`src/rtl/cpu_controller.sv`:
```
// cpu_controller: 8-phase instruction sequencer for the 8-bit RISC CPU.
// A phase counter plus a halted flag are the only state. The strobes are decoded
// combinationally from phase, halted, opcode and zero.
module cpu_controller #(
   parameter int unsigned OPC_W   = 3,
   parameter int unsigned PHASE_W = 3
) (
   input  logic               clock,
   input  logic               reset,
   input  logic               enable,
   input  logic [OPC_W-1:0]   opcode,
   input  logic               zero,
   output logic               sel,
   output logic               rd,
   output logic               ld_ir,
   output logic               inc_pc,
   output logic               ld_pc,
   output logic               ld_ac,
   output logic               wr,
   output logic               data_e,
   output logic               halt,
   output logic               instr_done,
   output logic [PHASE_W-1:0] phase
);

   localparam logic [OPC_W-1:0] OP_HLT = OPC_W'(0);
   localparam logic [OPC_W-1:0] OP_SKZ = OPC_W'(1);
   localparam logic [OPC_W-1:0] OP_ADD = OPC_W'(2);
   localparam logic [OPC_W-1:0] OP_AND = OPC_W'(3);
   localparam logic [OPC_W-1:0] OP_XOR = OPC_W'(4);
   localparam logic [OPC_W-1:0] OP_LDA = OPC_W'(5);
   localparam logic [OPC_W-1:0] OP_STO = OPC_W'(6);
   localparam logic [OPC_W-1:0] OP_JMP = OPC_W'(7);

   typedef enum logic [PHASE_W-1:0] {
      INST_ADDR  = PHASE_W'(0),
      INST_FETCH = PHASE_W'(1),
      INST_LOAD  = PHASE_W'(2),
      IDLE       = PHASE_W'(3),
      OP_ADDR    = PHASE_W'(4),
      OP_FETCH   = PHASE_W'(5),
      ALU_OP     = PHASE_W'(6),
      STORE      = PHASE_W'(7)
   } phase_t;

   phase_t phase_q;
   logic   halted_q;
   logic   is_alu;
   logic   is_skz;
   logic   is_sto;
   logic   is_jmp;
   logic   is_hlt;

   assign is_alu = (opcode == OP_ADD) || (opcode == OP_AND) ||
                   (opcode == OP_XOR) || (opcode == OP_LDA);
   assign is_skz = (opcode == OP_SKZ);
   assign is_sto = (opcode == OP_STO);
   assign is_jmp = (opcode == OP_JMP);
   assign is_hlt = (opcode == OP_HLT);

   assign phase  = phase_q;

   // Phase sequencer: advance on enable, freeze in OP_ADDR once HLT is seen.
   always_ff @(posedge clock) begin
      if (reset) begin
         phase_q  <= INST_ADDR;
         halted_q <= 1'b0;
      end else if (enable && !halted_q) begin
         if (phase_q == OP_ADDR && is_hlt) begin
            halted_q <= 1'b1;
         end else if (phase_q == STORE) begin
            phase_q <= INST_ADDR;
         end else begin
            phase_q <= phase_t'(phase_q + PHASE_W'(1));
         end
      end
   end

   // Strobe decode from phase and opcode, then halt and stall gating.
   always_comb begin
      sel        = 1'b0;
      rd         = 1'b0;
      ld_ir      = 1'b0;
      inc_pc     = 1'b0;
      ld_pc      = 1'b0;
      ld_ac      = 1'b0;
      wr         = 1'b0;
      data_e     = 1'b0;
      halt       = 1'b0;
      instr_done = 1'b0;

      case (phase_q)
         INST_ADDR: begin
            sel = 1'b1;
         end
         INST_FETCH: begin
            sel = 1'b1;
            rd  = 1'b1;
         end
         INST_LOAD, IDLE: begin
            sel   = 1'b1;
            rd    = 1'b1;
            ld_ir = 1'b1;
         end
         OP_ADDR: begin
            inc_pc = 1'b1;
            halt   = is_hlt;
         end
         OP_FETCH: begin
            rd = is_alu;
         end
         ALU_OP: begin
            rd     = is_alu;
            inc_pc = is_skz && zero;
            ld_pc  = is_jmp;
            data_e = is_sto;
         end
         STORE: begin
            rd     = is_alu;
            ld_ac  = is_alu;
            ld_pc  = is_jmp;
            inc_pc = is_jmp;
            wr     = is_sto;
            data_e = is_sto;
         end
         default: begin
            sel = 1'b0;
         end
      endcase

      if (halted_q) begin
         // Halted: nothing but the halt indication, address mux parked on IR.
         sel    = 1'b0;
         rd     = 1'b0;
         ld_ir  = 1'b0;
         inc_pc = 1'b0;
         ld_pc  = 1'b0;
         ld_ac  = 1'b0;
         wr     = 1'b0;
         data_e = 1'b0;
         halt   = 1'b1;
      end else if (!enable) begin
         // Stalled: suppress every side effect but keep sel and halt visible.
         rd     = 1'b0;
         ld_ir  = 1'b0;
         inc_pc = 1'b0;
         ld_pc  = 1'b0;
         ld_ac  = 1'b0;
         wr     = 1'b0;
         data_e = 1'b0;
      end

      instr_done = (phase_q == STORE) && enable && !halted_q;
   end

endmodule

```
`config.mk`:
```
export PLATFORM = asap7
export DESIGN_NAME = cpu_controller
export DESIGN_NICKNAME = d
export VERILOG_FILES = /design/src/rtl/cpu_controller.sv
export SDC_FILE = /design/constraint.sdc
export NUM_CORES = 1
export LEC_CHECK = 0
export ABC_CLOCK_PERIOD_IN_PS = 210
export BUFFER_PORTS_ARGS = -buffer_cell BUFx2_ASAP7_75t_R
export CAP_MARGIN = 5
export CORE_AREA = 1 1 5.1 5.3
export CORNER = BC
export CTS_CLUSTER_DIAMETER = 8
export CTS_CLUSTER_SIZE = 10
export DETAILED_ROUTE_END_ITERATION = 10
export DIE_AREA = 0 0 6.1 6.3
export SLEW_MARGIN = 10
export SYNTH_ARGS = -nofsm -noshare
export SYNTH_HDL_FRONTEND = slang
export SYNTH_SLANG_ARGS = --single-unit
```
`constraint.sdc`:
```
# times in ps, capacitances in fF
create_clock -name clock -period 210 [get_ports clock]
set_clock_uncertainty 5 [all_clocks]
set_input_delay 42 -clock clock [delete_from_list [all_inputs] [get_ports clock]]
set_output_delay 42 -clock clock [all_outputs]
set_load 5 [all_outputs]
```
# Yosys cells after proc, flatten, opt, wreduce, memory -nomap -nowiden
# Index checks and enable logic that the tools add are counted.
# word_totals
register_bits,4
wordCells,62
# classes
bitwise,1
eq_ne,14
add_sub_neg,1
reduce_logical,18
n_mux,26
# ops
cell,n
$eq A3 B3 Y1 const B,8
$mux W1,23
$eq A3 B2 Y1 const B,4
$eq A3 B1 Y1 const B,2
$logic_not A3 Y1,2
$reduce_or A3 Y1,2
$logic_and A1 B1 Y1,5
$reduce_and A2 Y1,2
$reduce_or A2 Y1,2
$reduce_or A4 Y1,1
$add A3 B1 Y3 const B,1
$logic_or A1 B1 Y1,3
$mux W3,1
$pmux W1 S3,1
$pmux W1 S2,1
$logic_not A1 Y1,1
$not A1 Y1,1

# Longest topological paths before layout
# Gate-level depths: netlist of the first run.
# logic_depth
ltp_word,7
mapped_depth,5

# Least setup slack after synthesis of the first run
# No wires, ideal clock.
# synth_timing
path_kind,register to output
start,register halted_q
end,output port wr
slack_ps,24.0
stages_incl_launch_ff,5
arrival_time_ps,139.0
n_path_buf,1
path_cell_list,DFFHQNx1 -> AND2x4 -> AND3x1 -> BUFx6f -> AND4x2
# synth_via
elab_chain_cells,1
# synth_rtl
element,line_no,rtl
from (decl),47,logic halted_q;
from (signal assigned),67,halted_q <= 1'b0;
from (signal assigned),70,halted_q <= 1'b1;
$mux W1,131,if (halted_q) begin
to (decl),19,"output logic wr,"
# Every way passes these cells.

# Worst setup path in the final report of the first run
# layout_timing
start,"register phase_q[2], in the netlist phase[2]"
end,output port inc_pc
# layout_via
elab_chain_cells,4
# layout_rtl
element,line_no,rtl
from (decl),46,phase_t phase_q;
from (signal assigned),74,phase_q <= phase_t'(phase_q + PHASE_W'(1));
$eq A3 B3 Y1,92,case (phase_q)
$pmux W1 S3 *,92,
$mux W1 *,142,end else if (!enable) begin
$mux W1 *,131,
to (decl),16,"output logic inc_pc,"
# Mark *: on every way between the ends. The rest lies on a longest branch, timed or not.

==> impl_metrics.tcl, run 1 <==
set metrics [dict create \
    max_stage_delay_ps 47 \
    synth-main-ff-cell "DFFHQNx1" \
    power.leakage_nw 5.31 \
    hold_depth 2 \
    min_to "halted_q" \
    layout-drive-gt1-share_pct 60.9 \
    yosysTopAreaCell "DFFHQNx1" \
    crit_required_ps 163 \
    power_density_nw_per_um2 11600 \
    crit_chain "BUFx3, INVx1, AND2x2, OA211x2, BUFx2" \
    clk_latency_ps 25 \
    critPathArrivalTime_ps 159 \
    via_count 489 \
    slew_viol_final 0 \
    diodes 0 \
    synthesis.nets 50 \
    dieArea_um2 38.4 \
    num_rows 15 \
    areaGrowthSynthToFinish_pct 56.1 \
    path_clk_slew_ps 7 \
    hold_path_startpoint "reset" \
    grt_use_total_pct 4.37 \
    fin_nets 78 \
    seq_area_frac_synth_pct 22.8 \
    start_util_pct 31.2 \
    critPathKind "reg2out" \
    clk_path_buf_depth 2 \
    rr_startpoint "phase[0]" \
    fillCellCount 109 \
    synth_area_um2 5.12 \
    fmax_mhz 4860 \
    ant_nets 0 \
    wl_um 124 \
    cts_buffers 3 \
    syn_inst 43 \
    ir_worst_vdd_uv 3820 \
    cp_slowest_cell "DFFHQNx1" \
    hold_viol_final 0 \
    yosysWarnings 1 \
    ys_top_cells_by_count "7 x AND3x1, 5 x NAND2x1, 4 x DFFHQNx1, 4 x INVx1" \
    grt_pass1_vias 483 \
    relSlewSlack_pct 88.3 \
    path_max_fanout 5 \
    dp_hpwl_um 99.5 \
    hold_buffers 0 \
    drtPass1Iterations 2 \
    grt_max_degree 9 \
    synth.most_common_cell "AND3x1" \
    synthArstFlopShare_pct 0 \
    htreeDepth 1 \
    min_period_over_period_pct 98.1 \
    cap_violations 0 \
    io_buffers 19 \
    grt_overflow 0 \
    cts.sinks 4 \
    tightest_slew_ps 37.3 \
    r2r_cells 3 \
    drt-vias-per-instance 4.94 \
    remaining_drc_errors 0 \
    first_iter_violations 1 \
    avgRoutedWirePerCell_um 1.25 \
    core_um2 16.4 \
    crit_path_start_kind "flip-flop" \
    die_w_um 6.10 \
    crit_path_end_kind "output port" \
    placed_cells 93 \
    synth_top_area_share_pct 22.8 \
    r2r_slack_ps 75 \
    root_buffer "BUFx2" \
    setup_violations 0 \
    io-pin-count 20 \
    ys_ff_latch 4 \
    synth.distinct_cells 20 \
    min_period_ps 206 \
    synth_area_leaders "DFFHQNx1 23%, AND3x1 12%, NAND2x1 8.5%" \
    tns_ps 0 \
    cts_tree "built" \
    rr_endpoint "phase[0]" \
    grt_pass1_wl_um 203 \
    syn_avg_cell_area_um2 0.119 \
    status "finished, final reports clean" \
    fin_cells 99 \
    place_congestion 0.473 \
    hold_path.class "in2reg" \
    fp.dieH_um 6.30 \
]
-- sequential cells by signal, indices dropped and copies added, names as in the netlist --
name / count
phase: 3
halted_q: 1
-- metal layers --
layer  vias to the layer above  wire (um)  GRT usage [%]
M3                          31         60           7.97
M4                          12         13           3.78
M2                         243         45           8.79
M1                         203          -              -
M7                           -          0              0
M6                           0          0              0
M5                           0          4           1.09
-- cell usage in the layout (no fill, tap or decap), types with 2 or more instances in the layout --
cell type | netlist | layout
DFFHQNx1 | 4 | 2
INVx1 | 4 | 4
NAND2x1 | 5 | 5
AND2x2 | 3 | 3
BUFx3 | 0 | 7
AO21x1 | 2 | 2
NOR2x1 | 3 | 3
AND3x1 | 7 | 6
DFFHQNx2 | 0 | 2
OA211x2 | 2 | 2
BUFx2 | 0 | 21
-- worst max-delay path: cells and delay by family, from the launching register on --
kind                   cells  cell delay, ps
AND/OR/NAND/NOR            1              15
buffers and inverters      3              46
flip-flops                 1              47
AO/OA/AOI/OAI              1              24
-- kinds of logic (layout without fill, tap and decap cells) --
kind of cell              after synthesis  count (layout)  share of synthesized area [%]
buffers and inverters                   7              33                           10.8
and+or+nand+nor                        24              24                           45.3
AOI/OAI and AO/OA                       7               7                           17.9
xor gates and xnor gates                1               1                           3.13
DFF                                     4               4                           22.8
-- worst max path at each step --
stage	from	endpoint	slack [ps]	cells after the start
detailed placement	enable	wr	14	5
CTS	phase[0]	halt	0.4	4
floorplan	halted_q	wr	24	4
finish	phase[2]	inc_pc	4	5
global route	phase[1]	inc_pc	-0.2	4
global placement	enable	wr	14	5
-- power breakdown --
group	switching [mW]	leakage (nW)	internal [mW]	total, mW
clock	0.0113	0.130	0.0188	0.0301
sequential	0.00292	0.736	0.0312	0.0341
combinational	0.0149	4.45	0.0132	0.0281
-- through the flow --
stage	hold slack [ps]	setup slack (ps)	util [%]	power (mW)	instance area, um^2
floorplan	31.8	24.0	-	0.0523	5.12
global placement	46.2	14.3	44.8	0.0606	7.35
detailed placement	47.1	13.8	44.8	0.0606	7.35
CTS	22.4	0.368	46.9	0.0911	7.70
global route	22.5	-0.188	48.7	0.0964	7.99
finish	22.9	4.09	48.7	0.0923	7.99
-- layout make-up --
cell class / instances / area (um^2) / area share (%)
clock buffer: 3 / 0.219 / 2.74
inverter: 5 / 0.262 / 3.28
multi-input combinational: 32 / 3.51 / 44.0
sequential: 4 / 1.20 / 15.0
tap: 30 / 0.875 / 10.9
timing repair buffer: 25 / 1.92 / 24.1
-- timing repair --
item | CTS | global route
resized for setup | 3 | 2
setup buffers | 1 | 2
gates cloned | 0 | 0
pin swaps | 1 | 1
endpoints found under the setup margin | 3 | 3
(Power assumes the default switching activity.)
==> run 2, diff against run 1 <==
Settings changed: CORE_AREA 1 1 5.1 5.3 to 1.5 1.5 5.6 5.8, DIE_AREA 0 0 6.1 6.3 to 0 0 7.1 7.3.
==> run 2 against run 1 <==
Critical path depth is 1 lower. Fmax increased by 0.66%. Flip-flop and latch count did not move. Non-clock buffer count is 1 lower. Combinational power is essentially flat. First-iteration DRC count grew to 12 times the previous value. Hold slack worse by 0.80 ps. Sequential power down 1%. Clock power rose by 2%. Largest power group unchanged. Highest routed layer unchanged.
==> impl_metrics.tcl, run 2 (synthesized netlist as in run 1, its figures left out) <==
set metrics [dict create \
    fillCellCount 97 \
    drt-vias-per-instance 4.71 \
    hold_path_startpoint "reset" \
    htreeDepth 1 \
    max_stage_delay_ps 52 \
    grt_pass1_wl_um 205 \
    power_density_nw_per_um2 11700 \
    totalPowerFinal_uw 92.6 \
    cpMostUsedCell "BUFx3" \
    num_rows 15 \
    drtPass1Iterations 2 \
    critPathArrivalTime_ps 158 \
    grt_use_total_pct 3.34 \
    fp.dieH_um 7.30 \
    slew_viol_final 0 \
    wl_um 124 \
    worst_slack_ps 5.44 \
    crit_path_end "inc_pc" \
    startpoint "phase[0]" \
    cap_violations 0 \
    layout_common_cells "20 x BUFx2, 7 x BUFx3, 6 x AND3x1, 5 x NAND2x1, 4 x INVx1" \
    critPathKind "reg2out" \
    multi_input_area_um2 3.51 \
    crit_path_end_kind "output port" \
    core_um2 16.4 \
    crit_chain "BUFx3, AO21x1, OA211x2, BUFx3" \
    ant_nets 0 \
    p_int_uw 63.2 \
    relSlewSlack_pct 89.8 \
    start_util_pct 31.2 \
    min_period_ps 205 \
    root_buffer "BUFx2" \
    swShare_pct 31.7 \
    clk_path_buf_depth 2 \
    hold_buffers 0 \
    layout_commonest_cell "BUFx2" \
    hold_path.class "in2reg" \
    cts_buffers 3 \
    avgRoutedWirePerCell_um 1.27 \
    rr_startpoint "phase[0]" \
    cp_slowest_cell "DFFHQNx2" \
    clk_latency_ps 26 \
    io_buffers 19 \
    power_frac_comb_pct 30.6 \
    fmax_mhz 4890 \
    path_max_fanout 5 \
    grt_max_degree 9 \
    p_seq_share_pct 36.4 \
    rr_endpoint "phase[0]" \
    grt_overflow 0 \
    cts_tree "built" \
    areaGrowthSynthToFinish_pct 54.7 \
    largest_register_ffs 3 \
    fin_nets 77 \
    diodes 0 \
    ir_worst_vdd_uv 3660 \
    r2r_cells 3 \
    tns_ps 0 \
    final_util_pct 48.3 \
    rsz0062_at_grt "false" \
    setup_violations 0 \
    status "finished, final reports clean" \
    power.leakage_nw 5.25 \
    grt_pass1_vias 474 \
    r2r_slack_ps 78 \
    tightest_slew_ps 32.7 \
    io-pin-count 20 \
    seq_area_um2 1.20 \
    crit_path_start_kind "flip-flop" \
    dieArea_um2 51.8 \
    first_iter_violations 12 \
    clkPwrFrac_pct 33.1 \
    place_congestion 0.481 \
    via_count 462 \
    crit_required_ps 163 \
    remaining_drc_errors 0 \
    hold_viol_final 0 \
    path_clk_slew_ps 7 \
    dp_hpwl_um 105 \
    p_switching_uw 29.4 \
    cts.sinks 4 \
    layout-drive-gt1-share_pct 60.3 \
    die_w_um 7.10 \
    pre_cts_ws_ps 13.2 \
    min_period_over_period_pct 97.4 \
]
## run 2: per-layer routing
metal / vias to the layer above / track usage (%) / routed length, um
M5: 0 / 1.87 / 8
M1: 201 / - / -
M3: 25 / 5.30 / 53
M6: 0 / 0 / 0
M4: 13 / 3.73 / 16
M7: - / 0 / 0
M2: 223 / 5.89 / 46
## run 2: power by group through the flow
stage | clock (mW) | sequential, mW | combinational, mW
floorplan | 0 | 0.0327 | 0.0196
global placement | 0 | 0.0344 | 0.0263
detailed placement | 0 | 0.0343 | 0.0263
CTS | 0.0313 | 0.0337 | 0.0283
global route | 0.0326 | 0.0339 | 0.0294
finish | 0.0307 | 0.0337 | 0.0283
## run 2: worst max-delay path, delay by kind of cell, from the launching register on
family | cells | cell delay (ps)
flip-flops | 1 | 52
AO/OA/AOI/OAI | 2 | 41
buffers and inverters | 2 | 37
## run 2: how the worst min path moves through the flow
stage / to / depth (start not counted) / slack (ps)
CTS: halted_q / 2 / 22
detailed placement: halted_q / 2 / 46
global route: halted_q / 2 / 22
finish: halted_q / 2 / 22
floorplan: halted_q / 1 / 32
global placement: halted_q / 2 / 46
## run 2: what timing repair did
| action | 4_1_cts | 5_1_grt |
|---|---|---|
| gates resized for setup | 3 | 3 |
| pin swaps | 0 | 1 |
| setup buffers | 2 | 0 |
| setup endpoints to repair | 3 | 3 |
| gates cloned | 0 | 0 |
## run 2: cell type report
| class | instances | share of cell area (%) |
|---|---|---|
| multi-input cells | 32 | 44.4 |
| repair buffers | 24 | 23.4 |
| inverters | 5 | 3.31 |
| clock buffers | 3 | 2.76 |
| flip-flops and latches | 4 | 15.1 |
| well taps | 30 | 11.0 |
## run 2: stage by stage
stage	hold slack, ps	cell area (um^2)	std cells
2_1_floorplan	31.8	5.12	43
3_5_place_dp	46.2	7.35	93
5_1_grt	22.0	7.92	98
4_1_cts	21.6	7.79	98
6_report	22.1	7.92	98
3_3_place_gp	46.2	7.35	93
==> run 3, diff against run 2 <==
Settings changed: ABC_AREA from default to 1, CORE_AREA 1.5 1.5 5.6 5.8 to default, CORE_MARGIN from default to 1.5, CORE_UTILIZATION from default to 40, DIE_AREA 0 0 7.1 7.3 to default, PLACE_DENSITY from default to 0.68.
==> run 3 against run 2 <==
Core utilization grew 12 points. Via count grew 19%. Final cell count grew 10%. Area after synthesis grew 27%. Critical path depth grew 1. Hold slack lost 0.16 ps. Global-route usage grew 0.11 points. Final area grew 15%. Critical path type unchanged. Critical endpoint is now data_e. Largest power group unchanged. Highest routed layer unchanged.
==> impl_metrics.tcl, run 3 <==
set metrics [dict create \
    crit_path_start_kind "flip-flop" \
    syn_avg_cell_area_um2 0.116 \
    ys_ff_latch 4 \
    areaGrowthSynthToFinish_pct 39.2 \
    min_period_ps 205 \
    via_count 550 \
    path_max_fanout 4 \
    status "finished, final reports clean" \
    cts_tree "built" \
    io_buffers 19 \
    dieArea_um2 49.5 \
    tightest_slew_ps 29.3 \
    largest_register_ffs 3 \
    grt_max_degree 9 \
    critPathKind "reg2out" \
    yosysWarnings 1 \
    synth.most_common_cell "INVx1" \
    fin_nets 89 \
    root_buffer "BUFx2" \
    avgRoutedWirePerCell_um 1.19 \
    rsz0062_at_grt "false" \
    grt_overflow 0 \
    io-pin-count 20 \
    ir_worst_vdd_uv 4110 \
    num_rows 14 \
    drt-vias-per-instance 5.09 \
    path_clk_slew_ps 7 \
    hold_path_startpoint "reset" \
    totalPowerFinal_uw 93.3 \
    ant_nets 0 \
    synthArstFlopShare_pct 0 \
    swShare_pct 34.0 \
    crit_path_end_kind "output port" \
    die_w_um 7.04 \
    fmax_mhz 4880 \
    synthSimpleGateAreaFrac_pct 53.5 \
    synth_area_um2 6.52 \
    dp_hpwl_um 115 \
    critPathArrivalTime_ps 158 \
    layout_commonest_cell "BUFx2" \
    setup_violations 0 \
    clkPwrFrac_pct 32.5 \
    rr_startpoint "halted_q" \
    synth_area_leaders "DFFHQNx1 18%, AND3x1 9.4%, AND2x4 6.7%" \
    startpoint "phase[1]" \
    min_period_over_period_pct 97.6 \
    p_seq_share_pct 34.1 \
    power_frac_comb_pct 33.4 \
    grt_pass1_wl_um 227 \
    first_iter_violations 9 \
    htreeDepth 1 \
    place_congestion 0.493 \
    synth-main-ff-cell "DFFHQNx1" \
    clk_path_buf_depth 2 \
    slew_viol_final 0 \
    clk_latency_ps 25 \
    core_um2 15.1 \
    synthesis.nets 63 \
    wl_um 129 \
    p_int_uw 61.6 \
    syn_inst 56 \
    cap_violations 0 \
    synth_comb_area_leader "simple AND/OR/NAND/NOR gates" \
    relSlewSlack_pct 90.8 \
    grt_use_total_pct 3.45 \
    cts_buffers 3 \
    wl_m2_um 49 \
    synth-compound-area-share_pct 14.8 \
    hold_buffers 0 \
    diodes 0 \
    ys_top_cells_by_count "8 x INVx1, 7 x AND3x1, 5 x NOR2x1" \
    final_util_pct 60.0 \
    layout_common_cells "21 x BUFx2, 8 x INVx1, 6 x AND3x1, 6 x BUFx3, 5 x NOR2x1" \
    power.leakage_nw 6.17 \
    drtPass1Iterations 2 \
    seq_area_frac_synth_pct 17.9 \
    p_switching_uw 31.7 \
    tns_ps 0 \
    grt_pass1_vias 552 \
    synth.distinct_cells 20 \
    cts.sinks 4 \
    route.m4.wl_um 9 \
    route.m3.wl_um 58 \
    synthAdderAreaFrac_pct 0 \
    synth_top_area_share_pct 17.9 \
    hold_path.class "in2reg" \
    yosysTopAreaCell "DFFHQNx1" \
    fp.dieH_um 7.04 \
    synth-xor-area-share_pct 0 \
    top_layer "M5" \
    start_util_pct 43.1 \
    crit_required_ps 163 \
    layout-drive-gt1-share_pct 56.3 \
    remaining_drc_errors 0 \
    power_density_nw_per_um2 10300 \
    hold_viol_final 0 \
]
[run 3: changes by cell type in the layout (fill, tap and decap cells not counted), sizes merged, moves of 2 or more]
cell and change:
AOI21 +2, NOR2 +4, OAI21 +3, INV +5
AND3 +2, OA211 -2
[run 3: final cells by class]
cell class / instances / area [um^2]
Clock buffer: 3 / 0.219
Tap cell: 28 / 0.816
Inverter: 10 / 0.467
Sequential cell: 4 / 1.17
Timing Repair Buffer: 24 / 1.84
Fill cell: 102 / 6.04
Multi-Input combinational cell: 39 / 4.56
[run 3: what timing repair did]
action / CTS / global route
resized for setup: 1 / 2
endpoints found under the setup margin: 3 / 3
setup buffers: 0 / 1
[run 3: per-stage QoR]
step	setup WS, ps	hold WS [ps]	cell area, um^2	cells
final	4.97	22.0	9.07	108
after global routing	1.21	22.7	9.07	108
after CTS	1.86	21.9	8.86	107
after detailed placement	10.4	48.8	8.63	104
after global placement	11.9	49.0	8.63	104
after floorplan	29.7	31.7	6.52	56
[run 3: power groups by stage]
stage | combinational, mW | sequential, mW | clock [mW]
final | 0.0311 | 0.0318 | 0.0303
after global routing | 0.0327 | 0.0319 | 0.0312
after CTS | 0.0306 | 0.0318 | 0.0305
after detailed placement | 0.0305 | 0.0324 | 0
after global placement | 0.0305 | 0.0324 | 0
after floorplan | 0.0241 | 0.0318 | 0
[run 3: worst max-delay path, cell delays in order, from the launching register on]
cell and delay, ps:
DFFHQNx1 43, BUFx3 23, INVx2 10, AND3x1 21, AND3x1 18, BUFx3 17
[run 3: cell families (layout without fill, tap and decap cells)]
kind of cell	count (synthesis)	count (layout)
AOI/OAI and AO/OA	9	9
buffers and inverters	13	37
DFF	4	4
and+or+nand+nor	30	30
[run 3: final timing paths]
check | endpoint | slack [ps] | cells after the start
worst max-delay path | data_e | 5 | 5
worst min-delay path | phase[1] | 22 | 2
worst max register to register | phase[2] | 71 | 5
worst min register to register | phase[1] | 53 | 3
[run 3: per-layer routing]
layer	global-route usage [%]	vias up
M6	0	0
M4	0.666	13
M1	-	224
M3	6.52	33
M7	0	-
M2	7.33	280
M5	2.37	0
